<file path="src/rtl/neuron_seq_ctrl.sv">
// neuron_seq_ctrl: sequencer for one neuron, out = b + sum(x[i]*w[i]).
// A single combinational MAC is reused once per x/w pair, with the running
// accumulator fed back as its bias input. x/w come from synchronous-read
// buffers (data one cycle after rd_en); the result leaves on valid/ready.
// Optional feature: define NEURON_RELU_EN to clamp negative results to zero
// on the output register only (the internal accumulator is unaffected).

// Fixed-point MAC in the Q(SIGN_BIT.INTE_WIDTH.FRAC_WIDTH) format.
// The product is truncated (floor) back to FRAC_WIDTH fractional bits and
// added to the bias at full width. The result keeps the sign of the exact
// sum and the low INTE_WIDTH+FRAC_WIDTH magnitude bits: no saturation, no
// rounding.
module neuron_mac #(
  parameter int INTE_WIDTH = 1,
  parameter int SIGN_BIT   = 1,
  parameter int FRAC_WIDTH = 2,
  localparam int W = SIGN_BIT + INTE_WIDTH + FRAC_WIDTH
) (
  input  logic signed [W-1:0] x,
  input  logic signed [W-1:0] w,
  input  logic signed [W-1:0] b,
  output logic signed [W-1:0] result
);

  localparam int PW = 2 * W;
  localparam int SW = PW + 1;

  logic signed [PW-1:0] x_ext;
  logic signed [PW-1:0] w_ext;
  logic signed [PW-1:0] prod;
  logic signed [PW-1:0] prod_trunc;
  logic signed [SW-1:0] sum;

  // Wide multiply-add, then rebuild a W-bit word from the exact sign and the low magnitude bits
  always_comb begin
    x_ext      = {{W{x[W-1]}}, x};
    w_ext      = {{W{w[W-1]}}, w};
    prod       = x_ext * w_ext;
    prod_trunc = prod >>> FRAC_WIDTH;
    sum        = {prod_trunc[PW-1], prod_trunc} + {{(SW-W){b[W-1]}}, b};
    result     = {{SIGN_BIT{sum[SW-1]}}, sum[INTE_WIDTH+FRAC_WIDTH-1:0]};
  end

endmodule

module neuron_seq_ctrl #(
  parameter int INTE_WIDTH = 1,
  parameter int SIGN_BIT   = 1,
  parameter int FRAC_WIDTH = 2,
  parameter int N_INPUTS   = 4,
  localparam int W      = SIGN_BIT + INTE_WIDTH + FRAC_WIDTH,
  localparam int ADDR_W = (N_INPUTS > 1) ? $clog2(N_INPUTS) : 1
) (
  input  logic                clk,
  input  logic                rst,
  input  logic                start,
  input  logic signed [W-1:0] bias_in,
  output logic                busy,
  output logic                rd_en,
  output logic [ADDR_W-1:0]   rd_addr,
  input  logic signed [W-1:0] x_rd_data,
  input  logic signed [W-1:0] w_rd_data,
  output logic signed [W-1:0] out_data,
  output logic                out_valid,
  input  logic                out_ready
);

  // idx must be able to hold N_INPUTS itself, meaning "all reads issued"
  localparam int CNT_W = $clog2(N_INPUTS + 1);
  localparam logic [CNT_W-1:0] IDX_END = CNT_W'(N_INPUTS);

  localparam logic [1:0] S_IDLE = 2'd0;
  localparam logic [1:0] S_RUN  = 2'd1;
  localparam logic [1:0] S_DONE = 2'd2;

  logic [1:0]          state;
  logic [CNT_W-1:0]    idx;
  logic signed [W-1:0] acc;
  logic                dv;

  logic                handshake;
  logic                accept;
  logic                run_issue;
  logic                last_pair;
  logic signed [W-1:0] mac_result;
  logic signed [W-1:0] out_next;

  neuron_mac #(
    .INTE_WIDTH (INTE_WIDTH),
    .SIGN_BIT   (SIGN_BIT),
    .FRAC_WIDTH (FRAC_WIDTH)
  ) u_mac (
    .x      (x_rd_data),
    .w      (w_rd_data),
    .b      (acc),
    .result (mac_result)
  );

  // Job acceptance, read issue and last-pair detection; read 0 goes out in the acceptance cycle
  always_comb begin
    handshake = (state == S_DONE) && out_valid && out_ready;
    accept    = ((state == S_IDLE) && start) || (handshake && start);
    run_issue = (state == S_RUN) && (idx < IDX_END);
    last_pair = (state == S_RUN) && dv && (idx == IDX_END);
    rd_en     = accept || run_issue;
    rd_addr   = run_issue ? idx[ADDR_W-1:0] : '0;
  end

  // Output value on entry to DONE, optionally rectified
  always_comb begin
`ifdef NEURON_RELU_EN
    out_next = mac_result[W-1] ? '0 : mac_result;
`else
    out_next = mac_result;
`endif
  end

  // Sequencer FSM, accumulator and output register
  always_ff @(posedge clk or posedge rst) begin
    if (rst) begin
      state     <= S_IDLE;
      idx       <= '0;
      acc       <= '0;
      dv        <= 1'b0;
      busy      <= 1'b0;
      out_valid <= 1'b0;
      out_data  <= '0;
    end else begin
      dv <= rd_en;
      case (state)
        S_IDLE: begin
          if (start) begin
            acc   <= bias_in;
            idx   <= CNT_W'(1);
            busy  <= 1'b1;
            state <= S_RUN;
          end
        end
        S_RUN: begin
          if (run_issue) begin
            idx <= idx + CNT_W'(1);
          end
          if (dv) begin
            acc <= mac_result;
          end
          if (last_pair) begin
            out_data  <= out_next;
            out_valid <= 1'b1;
            state     <= S_DONE;
          end
        end
        S_DONE: begin
          if (handshake) begin
            out_valid <= 1'b0;
            if (start) begin
              acc   <= bias_in;
              idx   <= CNT_W'(1);
              state <= S_RUN;
            end else begin
              busy  <= 1'b0;
              state <= S_IDLE;
            end
          end
        end
        default: begin
          state <= S_IDLE;
        end
      endcase
    end
  end

endmodule

</file>
<file path="config.mk">
export PLATFORM = asap7
export DESIGN_NAME = neuron_seq_ctrl
export DESIGN_NICKNAME = d
export VERILOG_FILES = /design/src/rtl/neuron_seq_ctrl.sv
export SDC_FILE = /design/constraint.sdc
export NUM_CORES = 1
export LEC_CHECK = 0
export ABC_AREA = 1
export BUFFER_PORTS_ARGS = -buffer_cell BUFx2_ASAP7_75t_R
export CAP_MARGIN = 20
export CORE_UTILIZATION = 45
export CORNER = TC
export DETAILED_ROUTE_END_ITERATION = 16
export PLACE_DENSITY = 0.67
export SLEW_MARGIN = 10
export SYNTH_ARGS = -nofsm -noshare
export SYNTH_HDL_FRONTEND = slang
export SYNTH_SLANG_ARGS = --single-unit
</file>
<file path="constraint.sdc">
# times in ps, capacitances in fF
create_clock -name clk -period 1170 [get_ports clk]
set_input_delay 0 -clock clk [delete_from_list [all_inputs] [get_ports clk]]
set_output_delay 0 -clock clk [all_outputs]
set_load 0.5 [all_outputs]
</file>
# Yosys cells after proc, flatten, opt, wreduce, memory -nomap -nowiden
# Index checks and enable logic that the tools add are counted.
[totals] word_cells=60 ff_bits=16 output_inout_bits=9 in_bits=16
[classes] n_eq_ne=9 muxes=21 n_mul=1 n_reduce_logical=19 n_lt_le_gt_ge=1 add_sub_neg=2
[ops] op="$mux 4" n=3
[ops] op="$ne 2x2->1 const B" n=6
[ops] op="$pmux 4 s3" n=1
[ops] op="$reduce_and 3->1" n=4
[ops] op="$mux 3" n=3
[ops] op="$pmux 3 s3" n=1
[ops] op="$mul 4x4->8" n=1
[ops] op="$mux 2" n=4
[ops] op="$add 6x4->7" n=1
[ops] op="$logic_and 1x1->1" n=7
[ops] op="$mux 1" n=6
[ops] op="$pmux 2 s3" n=1
[ops] op="$pmux 1 s2" n=2
[ops] op="$reduce_and 4->1" n=1
[ops] op="$reduce_bool 2->1" n=2
[ops] op="$add 3x1->3 const B" n=1
[ops] op="$eq 3x3->1 const B" n=1
[ops] op="$lt 3x3->1 const B" n=1
[ops] op="$reduce_bool 3->1" n=1
[ops] op="$eq 2x1->1 const B" n=1
[ops] op="$eq 2x2->1 const B" n=1
[ops] op="$logic_not 2->1" n=1
[ops] op="$logic_or 1x1->1" n=2
[ops] op="$reduce_and 2->1" n=1

# Logic depth before layout (Yosys ltp)
# Gate-level depths: netlist (run 1).
[depth] word_depth=6 ltp_mapped=14 mapped_depth_nobuf=14

# By module
# From an unflattened synthesis (run 1), not the netlist that was laid out.
[hier_totals] hier_cells=177 hier_area_um2=22.978
[by_module_without_submodules] mod="neuron_seq_ctrl" cells_per_inst=106 area_each_um2=14.463 n_inst=1 seq_area_each_um2=6.065
[by_module_without_submodules] mod="neuron_mac" cells_per_inst=71 area_each_um2=8.515 n_inst=1 seq_area_each_um2=0.000

# Least setup slack after synthesis (run 1)
# Ideal clock, no wire load.
[synth_path] kind="input to register" from="in w_rd_data[3]" to="reg acc[2]" setup_time_ps=19.0 arrival_ps=472.9 t_required_ps=1151.0 n_path_buf=0 setup_slack_ps=678.0 path_stages=12 path_cell_list="INVx2 NOR2x1 FAx1 FAx1 INVx1 FAx1 AND2x2 FAx1 FAx1 AND3x1 AO21x1 AO21x1"
[synth_between] elab_chain_len=4
[synth_rtl] element="start, declared" line="62" text="input logic signed [W-1:0] w_rd_data,"
[synth_rtl] element="$mul 4x4->8" line="38" text="prod = x_ext * w_ext;"
[synth_rtl] element="$add 6x4->7" line="40" text="sum = {prod_trunc[PW-1], prod_trunc} + {{(SW-W){b[W-1]}}, b};"
[synth_rtl] element="net mac_result[2]" line="85" text="logic signed [W-1:0] mac_result;"
[synth_rtl] element="$mux 4" line="143" text="if (dv) begin"
[synth_rtl] element="$pmux 4 s3" line="130" text="case (state)"
[synth_rtl] element="end signal, assigned" line="133" text="acc <= bias_in;"
[synth_rtl] element="end signal, assigned" line="144" text="acc <= mac_result;"
[synth_rtl] element="end signal, assigned" line="156" text="acc <= bias_in;"
[synth_rtl] element="end, declared" line="78" text="logic signed [W-1:0] acc;"
# The timed path passes the listed nets, and every way through them passes these cells. The select of a mux whose other input is x is not followed.
# A chain may end at the register's enable or synchronous reset.

# Final worst setup path (run 1)
[layout_path] from="in x_rd_data[1]" to="reg acc[2]"
[layout_between] elab_chain_len=4
[layout_rtl] element="start, declared" line="61" text="input logic signed [W-1:0] x_rd_data,"
[layout_rtl] element="$mul 4x4->8" line="38"
[layout_rtl] element="$add 6x4->7" line="40"
[layout_rtl] element="net mac_result[2]" line="85"
[layout_rtl] element="$mux 4" line="143"
[layout_rtl] element="$pmux 4 s3" line="130"
# The timed path passes the listed nets, and every way through them passes these cells. The select of a mux whose other input is x is not followed.

==> impl_metrics.csv, run 1 <==
group,metric,value,unit
placed_design,gp_congestion,0.504,
sta,setup_slack,675,ps
finish,fin_cells,256,
hold_path,hp-class,"in2async",
finish,final_nets,235,
routing,dr.pass1.iters,2,
routing,wl_per_cell,1.25,um
finish,n_antenna_cell,0,
job,cap_violations,0,
setup_path,worstSetupStartpointType,"input pin",
routing,final_antenna_net_count,0,
sta,fin_skew,3.61,ps
outcome,violations,"hold timing",
clocking,ctsRootBufferMaster,"BUFx2",
finish,drive_gt1_share,34.1,%
sta,rsz0062_at_grt,"false",
synthesis,yosysWarnings,1,
setup_path,crit_path_max_incr_delay,95,ps
floorplanning,start_util,46.8,%
sta,fin_crit_sh,42.3,%
routing,drt_wl_total,321,um
synthesis,seq_area_frac_synth,30.1,%
setup_path,rr_startpoint,"state[0]",
setup_path,end_kind,"flip-flop",
routing,vias,1353,
global_routing,grt-ovfl-total,0,
setup_path,reg2regPathDepth,9,
setup_path,crit_chain,"BUFx2, AND2x2, FAx1, FAx1, INVx1, FAx1, AND2x2, FAx1, FAx1, AND3x1, AO21x1, AO21x1",
sta,relSlewSlack,57.9,%
finish,fill_cells,235,
global_routing,grt_pass1_wl,593,um
clocking,clk_latency,44,ps
setup_path,rr_endpoint,"acc[0]",
setup_path,rrSetupSlack,883,ps
setup_path,cpMostUsedCell,"FAx1",
synthesis,ys_seq_elements,16,
sta,period_minus_slack,495,ps
synthesis,synth_cells,156,
clocking,clock_sinks,16,
power,vdd_drop_max,1.02,mV
placed_design,placed_area,23.9,um2
sta,slew_viol_final,0,
floorplanning,die_x,8.69,um
setup_path,cpMaxStageDelayCell,"FAx1",
sta,hold_slack,-1.79,ps
routing,drc,0,
clocking,htreeDepth,1,
clocking,cts_setup_buffers,0,
floorplanning,pin_count,25,
sta,setup_tns,0,ps
clocking,cts_made_buffers,3,
power,power_density,4500,mW/mm2
power,p_leak,15.9,nW
sta,hold_viol,6,
setup_path,path_class,"in2reg",
routing,drt_iter0_drc,24,
synthesis,synth.avg_cell_area,0.129,um2
sta,fmax,2020,MHz
setup_path,worstPathArrival,523,ps
finish,syn2layout_area_growth,24.1,%
clocking,clkSlewWorstSetupHoldPaths,28,ps
sta,setup_violations,0,
synthesis,ys_types,26,
placed_design,dpl.hpwl,279,um
global_routing,grt_start_max_net_pins,17,
sta,tightest_slew,135,ps
clocking,cts_tree,"built",
setup_path,worstPathMaxFanout,5,
floorplanning,die_h,8.69,um
placed_design,place_ws,621,ps
placed_design,io_buffers,24,
global_routing,grt_use_total,5.95,%
setup_path,crit_start,"x_rd_data[1]",
floorplanning,rows,24,
floorplanning,die_area,75.5,um2
outcome,outcome,"complete, but fails checks",
synthesis,synth_area,20.1,um2
setup_path,crit_required,1198,ps
clocking,clock_path_buffers,2,
finish,final_area,25.0,um2
routing,via_per_inst,5.29,
placed_design,dp.cells,243,
floorplanning,coreArea,43.0,um2
global_routing,grt_pass1_vias,1400,
==> cell families (layout without fill, tap and decap cells) <==
group,Yosys count,in the layout,share of synthesized area (%)
AOI/OAI and AO/OA,32,32,16.9
and+or+nand+nor,55,55,26.5
DFF,16,16,30.1
xor gates and xnor gates,11,11,8.98
buffers and inverters,31,68,7.17
adders and majority gates,10,10,10.1
other,1,16,0.217
==> flip-flops by register name, indices dropped and copies added (netlist names) <==
name,count
state,2
busy,1
idx,3
dv,1
out_data,4
acc,4
out_valid,1
==> layer usage <==
metal | GRT usage, % | wire length [um]
M2 | 13.4 | 129
M3 | 11.5 | 151
M4 | 2.43 | 29
M5 | 1.81 | 10
M6 | 0 | 0
M7 | 0 | 0
==> timing repair <==
action / 4_1_cts / 5_1_grt
hold buffers: 9 / 0
setup endpoints to repair: 0 / 0
endpoints found under the hold margin: 22 / 0
resized for setup: 0 / 0
==> critical path, delay by kind of cell <==
kind                       cells  cell delay (ps)
adders and majority gates      5              337
and+or+nand+nor                3              104
buffers and inverters          2               47
AOI/OAI and AO/OA              2               34
==> how the worst max path moves through the flow <==
stage	depth (start not counted)	slack [ps]	to
2_1_floorplan	12	678	acc[2]
3_3_place_gp	13	636	acc[2]
4_1_cts	12	670	acc[2]
3_5_place_dp	12	621	acc[2]
6_report	12	675	acc[2]
5_1_grt	13	652	acc[2]
==> synthesized netlist by cell type (all sizes together) <==
cell / count / area, um2
AO22: 1 / 0.146
AND3: 6 / 0.525
NAND3: 3 / 0.481
AND4: 1 / 0.102
AOI22: 1 / 0.146
AO32: 2 / 0.233
INV: 31 / 1.44
DFFASRHQN: 16 / 6.07
NOR2: 19 / 1.72
NAND2: 13 / 1.31
OR3: 3 / 0.262
AOI21: 6 / 0.700
OAI21: 6 / 0.700
AND2: 9 / 0.846
XNOR2: 1 / 0.160
XOR2: 10 / 1.65
AO21: 11 / 0.962
OR2: 1 / 0.0875
OA21: 5 / 0.510
TIEHI: 1 / 0.0437
FA: 10 / 2.04
==> placed cells by master, fill, tap and decap left out <==
master	count
DFFASRHQNx1	16
NAND2x1	10
AND3x1	6
AND2x2	8
OA21x2	5
XOR2x1	3
AND4x1	1
NAND2x2	3
BUFx2	36
OR2x2	1
BUFx8	1
AOI21x1	6
AND2x4	1
XNOR2x2	1
AO21x1	11
TIEHIx1	16
AO32x1	2
INVx2	6
AO22x2	1
FAx1	10
OR3x1	3
AOI22x1	1
OAI21x1	6
NOR2x1	18
INVx1	25
XOR2x2	7
NAND3x1	3
NOR2x2	1
==> through the flow <==
stage	power (mW)	util, %
floorplan	0.0906	-
global placement	0.101	55.6
detailed placement	0.102	55.6
CTS	0.113	58.1
global route	0.118	58.1
finish	0.112	58.1
==> where the power goes <==
group | internal [mW] | leakage (nW) | switching [mW]
logic | 0.0336 | 12.6 | 0.0365
clock network | 0.00550 | 0.443 | 0.00521
registers | 0.0267 | 2.86 | 0.00497
==> layout make-up <==
type	count	area (um2)	share of cell area (%)
repair buffers	33	2.41	9.63
clock buffers	4	0.394	1.58
tie cells	16	0.700	2.80
well taps	48	1.40	5.60
inverters	31	1.44	5.78
flip-flops and latches	16	6.07	24.3
multi-input cells	108	12.6	50.3
Note: power is estimated with default switching activity, not from simulation.
==> run 2: changes to the inputs <==
==> constraint.sdc (replaced) <==
# times in ps, capacitances in fF
create_clock -name clk -period 480 [get_ports clk]
set_input_delay 0 -clock clk [delete_from_list [all_inputs] [get_ports clk]]
set_output_delay 0 -clock clk [all_outputs]
set_load 0.5 [all_outputs]
==> run 2 against run 1 <==
Compared with the run above: the run now ends clean; utilization increased by 3.4 points; design area rose by 5.9%; combinational power grew to 2.5 times the previous value; worst setup slack worse by 650 ps; critical path type unchanged; largest power group unchanged; highest routed layer unchanged.
==> impl_metrics.csv, run 2 (synthesis results as in run 1) <==
group,metric,value,unit
outcome,outcome,"finished, final reports clean",
sta,setup_slack,27.6,ps
clocking,clkSlewWorstSetupHoldPaths,28,ps
routing,final_antenna_net_count,0,
sta,fin_skew,3.74,ps
clocking,ctsRootBufferMaster,"BUFx2",
placed_design,placed_area,24.8,um2
finish,fill_cells,235,
setup_path,crit_required,508,ps
sta,relSlewSlack,56.7,%
floorplanning,pin_count,25,
hold_path,hp-class,"in2async",
routing,drt_wl_total,346,um
finish,final_area,26.5,um2
finish,n_antenna_cell,0,
placed_design,place_ws,-43.2,ps
floorplanning,rows,24,
job,cap_violations,0,
sta,fin_crit_sh,94.2,%
power,finalPower,0.281,mW
sta,setup_violations,0,
power,pwr-share-seq,27.4,%
floorplanning,die_h,8.69,um
sta,slew_viol_final,0,
floorplanning,coreArea,43.0,um2
power,vdd_drop_max,2.43,mV
power,p_comb_share,63.4,%
placed_design,gp_congestion,0.491,
global_routing,grt_use_total,6.18,%
finish,syn2layout_area_growth,31.4,%
routing,drt_iter0_drc,21,
finish,drive_gt1_share,38.2,%
power,p_leak,17.9,nW
clocking,clock_sinks,16,
setup_path,worstSetupStartpointType,"input pin",
floorplanning,die_x,8.69,um
setup_path,end_kind,"flip-flop",
routing,vias,1414,
routing,wl_per_cell,1.29,um
clocking,clock_path_buffers,2,
finish,final_common_cell,"BUFx2",
clocking,cts_made_buffers,3,
routing,via_per_inst,5.28,
global_routing,grt_pass1_vias,1474,
routing,dr.pass1.iters,2,
power,swShare,41.1,%
clocking,clk_latency,44,ps
clocking,cts_tree,"built",
setup_path,path_class,"in2reg",
routing,drc,0,
clocking,htreeDepth,1,
placed_design,io_buffers,24,
sta,hold_viol,0,
finish,utilization,61.5,%
power,power_frac_clock,9.2,%
global_routing,grt-ovfl-total,0,
sta,fmax,2210,MHz
sta,tightest_slew,139,ps
setup_path,worstPathMaxFanout,3,
power,power_density,10600,mW/mm2
finish,final_cell_mix,"BUFx2, INVx1, NOR2x1, DFFASRHQNx1, TIEHIx1",
global_routing,grt_pass1_wl,615,um
power,power.internal,0.166,mW
sta,period_minus_slack,452,ps
placed_design,dpl.hpwl,300,um
power,power.switching,0.116,mW
finish,reg_top3,"acc x4, out_data x4, idx x3",
setup_path,worstPathArrival,481,ps
floorplanning,start_util,46.8,%
sta,hold_slack,0.680,ps
finish,final_nets,247,
global_routing,grt_start_max_net_pins,17,
floorplanning,die_area,75.5,um2
run 2: worst max-delay path: stages:
cell,delay [ps]
BUFx3,16
AND2x4,19
FAx1,55
FAx1,59
INVx1,20
FAx1,79
BUFx3,28
BUFx3,19
XOR2x2,29
FAx1,31
FAx1,59
AND3x1,32
AO21x1,16
AO21x1,18
run 2: timing repair:
item                       CTS  global route
setup endpoints to repair    0             1
hold endpoints to repair    22             0
resized for setup            0             9
setup buffers                0             5
hold buffers                 9             0
run 2: layout make-up:
class	count	area [um2]	area share (%)
Multi-Input combinational cell	108	12.8	48.2
Sequential cell	16	6.07	22.9
Clock buffer	4	0.394	1.49
Inverter	31	1.50	5.67
Tap cell	48	1.40	5.29
Timing Repair Buffer	45	3.65	13.8
Tie cell	16	0.700	2.64
run 2: worst paths after layout:
| check | start | end | slack [ps] | depth (start not counted) |
|---|---|---|---|---|
| setup reg to reg | state[0] | acc[0] | 194 | 9 |
| hold / removal | rst | out_data[1] | 0.7 | 3 |
| max in group asynchronous | rst | acc[1] | 452 | 3 |
| min in group clk | bias_in[2] | acc[2] | 7 | 4 |
| setup / recovery | w_rd_data[1] | acc[2] | 28 | 14 |
| hold reg to reg | idx[0] | idx[0] | 66 | 1 |
run 2: stage by stage:
step / cells / setup TNS (ps)
floorplan: 171 / 0
finish: 268 / 0
global placement: 250 / -49.1
global route: 268 / -0.613
detailed placement: 250 / -83.4
CTS: 263 / 0
run 2: per-layer routing:
metal / part of all wire, % / GRT usage, % / wire length (um)
M2: 36 / 13.0 / 124
M5: 3.5 / 1.64 / 12
M4: 7.5 / 2.27 / 26
M7: 0 / 0 / 0
M6: 0 / 0 / 0
M3: 53 / 13.0 / 182
run 2: power groups by stage:
stage	combinational (mW)	clock, mW	sequential (mW)
6_report	0.178	0.0258	0.0772
5_1_grt	0.189	0.0273	0.0785
4_1_cts	0.175	0.0261	0.0775
3_5_place_dp	0.173	0	0.0789
3_3_place_gp	0.171	0	0.0784
2_1_floorplan	0.144	0	0.0771
==> run 3: changes to the inputs <==
--- a/config.mk
+++ b/config.mk
@@ -8,10 +8,12 @@
 export ABC_AREA = 1
 export BUFFER_PORTS_ARGS = -buffer_cell BUFx2_ASAP7_75t_R
 export CAP_MARGIN = 20
-export CORE_UTILIZATION = 45
+export CELL_PAD_IN_SITES_DETAIL_PLACEMENT = 0
+export CELL_PAD_IN_SITES_GLOBAL_PLACEMENT = 2
+export CORE_UTILIZATION = 37
 export CORNER = TC
 export DETAILED_ROUTE_END_ITERATION = 16
-export PLACE_DENSITY = 0.67
+export PLACE_DENSITY_LB_ADDON = 0.1
 export SLEW_MARGIN = 10
 export SYNTH_ARGS = -nofsm -noshare
 export SYNTH_HDL_FRONTEND = slang
==> run 3 against run 2 <==
Compared with the run above: sequential power barely moved; critical endpoint unchanged; register-to-register slack worse by 4 ps; utilization down 12 points; clock power increased by 2%; critical path type unchanged; critical path depth is 2 lower; final cell count increased by 1.9%.
==> impl_metrics.csv, run 3 (synthesis results as in run 1) <==
group,metric,value,unit
outcome,outcome,"finished, final reports clean",
sta,slew_viol_final,0,
routing,final_antenna_net_count,0,
clocking,cts_tree,"built",
setup_path,crit_path_max_incr_delay,78,ps
sta,hold_viol,0,
power,finalPower,0.282,mW
floorplanning,die_area,87.9,um2
clocking,clkSlewWorstSetupHoldPaths,29,ps
clocking,htreeDepth,1,
routing,dr.pass1.iters,2,
routing,drc,0,
routing,vias,1415,
sta,rsz0062_at_grt,"false",
finish,final_area,26.4,um2
sta,period_minus_slack,454,ps
clocking,cts_made_buffers,3,
global_routing,grt_use_total,5.63,%
setup_path,end_kind,"flip-flop",
finish,final_common_cell,"BUFx2",
placed_design,gp_congestion,0.555,
power,p_leak,17.4,nW
clocking,clk_latency,44,ps
setup_path,crit_buf_inv,3,
routing,wl_per_cell,1.33,um
finish,fin_cells,273,
floorplanning,die_x,9.38,um
finish,syn2layout_area_growth,30.9,%
power,vdd_drop_max,2.14,mV
finish,final_nets,246,
setup_path,crit_chain,"BUFx2, BUFx3, NAND2x1, INVx1, FAx1, FAx1, XOR2x2, FAx1, FAx1, AND3x1, AO21x1, AO21x1",
sta,fin_crit_sh,94.6,%
sta,fin_skew,4.11,ps
floorplanning,pin_count,25,
clocking,clock_sinks,16,
setup_path,path_class,"in2reg",
setup_path,cpMaxStageDelayCell,"FAx1",
clocking,ctsRootBufferMaster,"BUFx2",
placed_design,dp.cells,258,
placed_design,placed_area,25.1,um2
routing,via_per_inst,5.18,
routing,drt_wl_total,362,um
floorplanning,coreArea,53.5,um2
finish,n_antenna_cell,0,
floorplanning,start_util,37.6,%
sta,hold_slack,0.161,ps
finish,reg_top3,"acc x4, out_data x4, idx x3",
setup_path,worstPathMaxFanout,4,
global_routing,grt_pass1_vias,1497,
setup_path,worstSetupStartpointType,"input pin",
setup_path,worstPathArrival,482,ps
finish,drive_gt1_share,37.9,%
global_routing,grt_pass1_wl,636,um
sta,relSlewSlack,56.5,%
setup_path,critPathTopFamily,"adder cells",
global_routing,grt_start_max_net_pins,17,
clocking,clock_path_buffers,2,
sta,setup_violations,0,
placed_design,dpl.hpwl,313,um
finish,utilization,49.2,%
routing,drt_iter0_drc,18,
global_routing,grt-ovfl-total,0,
floorplanning,die_h,9.38,um
job,cap_violations,0,
sta,fmax,2200,MHz
setup_path,crit_required,508,ps
hold_path,hp-class,"in2async",
sta,tightest_slew,139,ps
setup_path,cpMostUsedCell,"FAx1",
power,power_density,10700,mW/mm2
floorplanning,rows,27,
finish,final_cell_mix,"BUFx2, INVx1, NOR2x1, DFFASRHQNx1, TIEHIx1",
clocking,cts_resized,0,
finish,fill_cells,317,
placed_design,io_buffers,24,
-- run 3: cell count changes in the layout (fill, tap and decap cells not counted), sizes merged --
| cell | delta |
|---|---|
| BUF | -1 |
-- run 3: final cells by class --
type | count | area, um2 | area share (%)
Clock buffer | 4 | 0.394 | 1.49
Timing Repair Buffer | 44 | 3.37 | 12.8
Tap cell | 54 | 1.57 | 5.97
Sequential cell | 16 | 6.07 | 23.0
Inverter | 31 | 1.50 | 5.70
Multi-Input combinational cell | 108 | 12.8 | 48.4
Tie cell | 16 | 0.700 | 2.65
-- run 3: path summary, 6_finish.rpt --
check	start	end	slack [ps]	depth (start not counted)
min in group clk	bias_in[3]	acc[3]	8	5
hold / removal	rst	acc[0]	0.2	3
setup reg to reg	state[0]	acc[0]	190	9
hold reg to reg	idx[0]	idx[0]	66	1
setup / recovery	w_rd_data[1]	acc[2]	26	12
max in group asynchronous	rst	acc[1]	451	3
-- run 3: per-layer routing --
layer	vias to the layer above	GRT usage, %	routed length [um]
M2	780	13.0	153
M4	16	2.16	25
M6	0	0	0
M3	48	11.0	171
M7	-	0	0
M5	0	1.32	12
M1	571	-	-
-- run 3: what timing repair did --
action,4_1_cts,5_1_grt
setup buffers,0,2
setup endpoints to repair,0,1
hold buffers,9,0
endpoints found under the hold margin,22,0
-- run 3: tightest hold or removal path: cells and delay by family --
family,cells,cell delay [ps]
buffers and inverters,3,86
-- run 3: power breakdown --
group | leakage (nW) | total, mW | switching (mW) | internal (mW)
Combinational | 14.1 | 0.178 | 0.0913 | 0.0867
Sequential | 2.86 | 0.0773 | 0.0122 | 0.0651
Clock | 0.443 | 0.0263 | 0.0128 | 0.0134
Total | 17.4 | 0.282 | 0.116 | 0.165
-- run 3: per-stage QoR --
stage	setup slack (ps)	TNS, ps
final	26.0	0
after detailed placement	-34.8	-54.6
after CTS	13.5	0
after floorplan	1.24	0
after global placement	-23.6	-23.6
after global routing	1.40	0
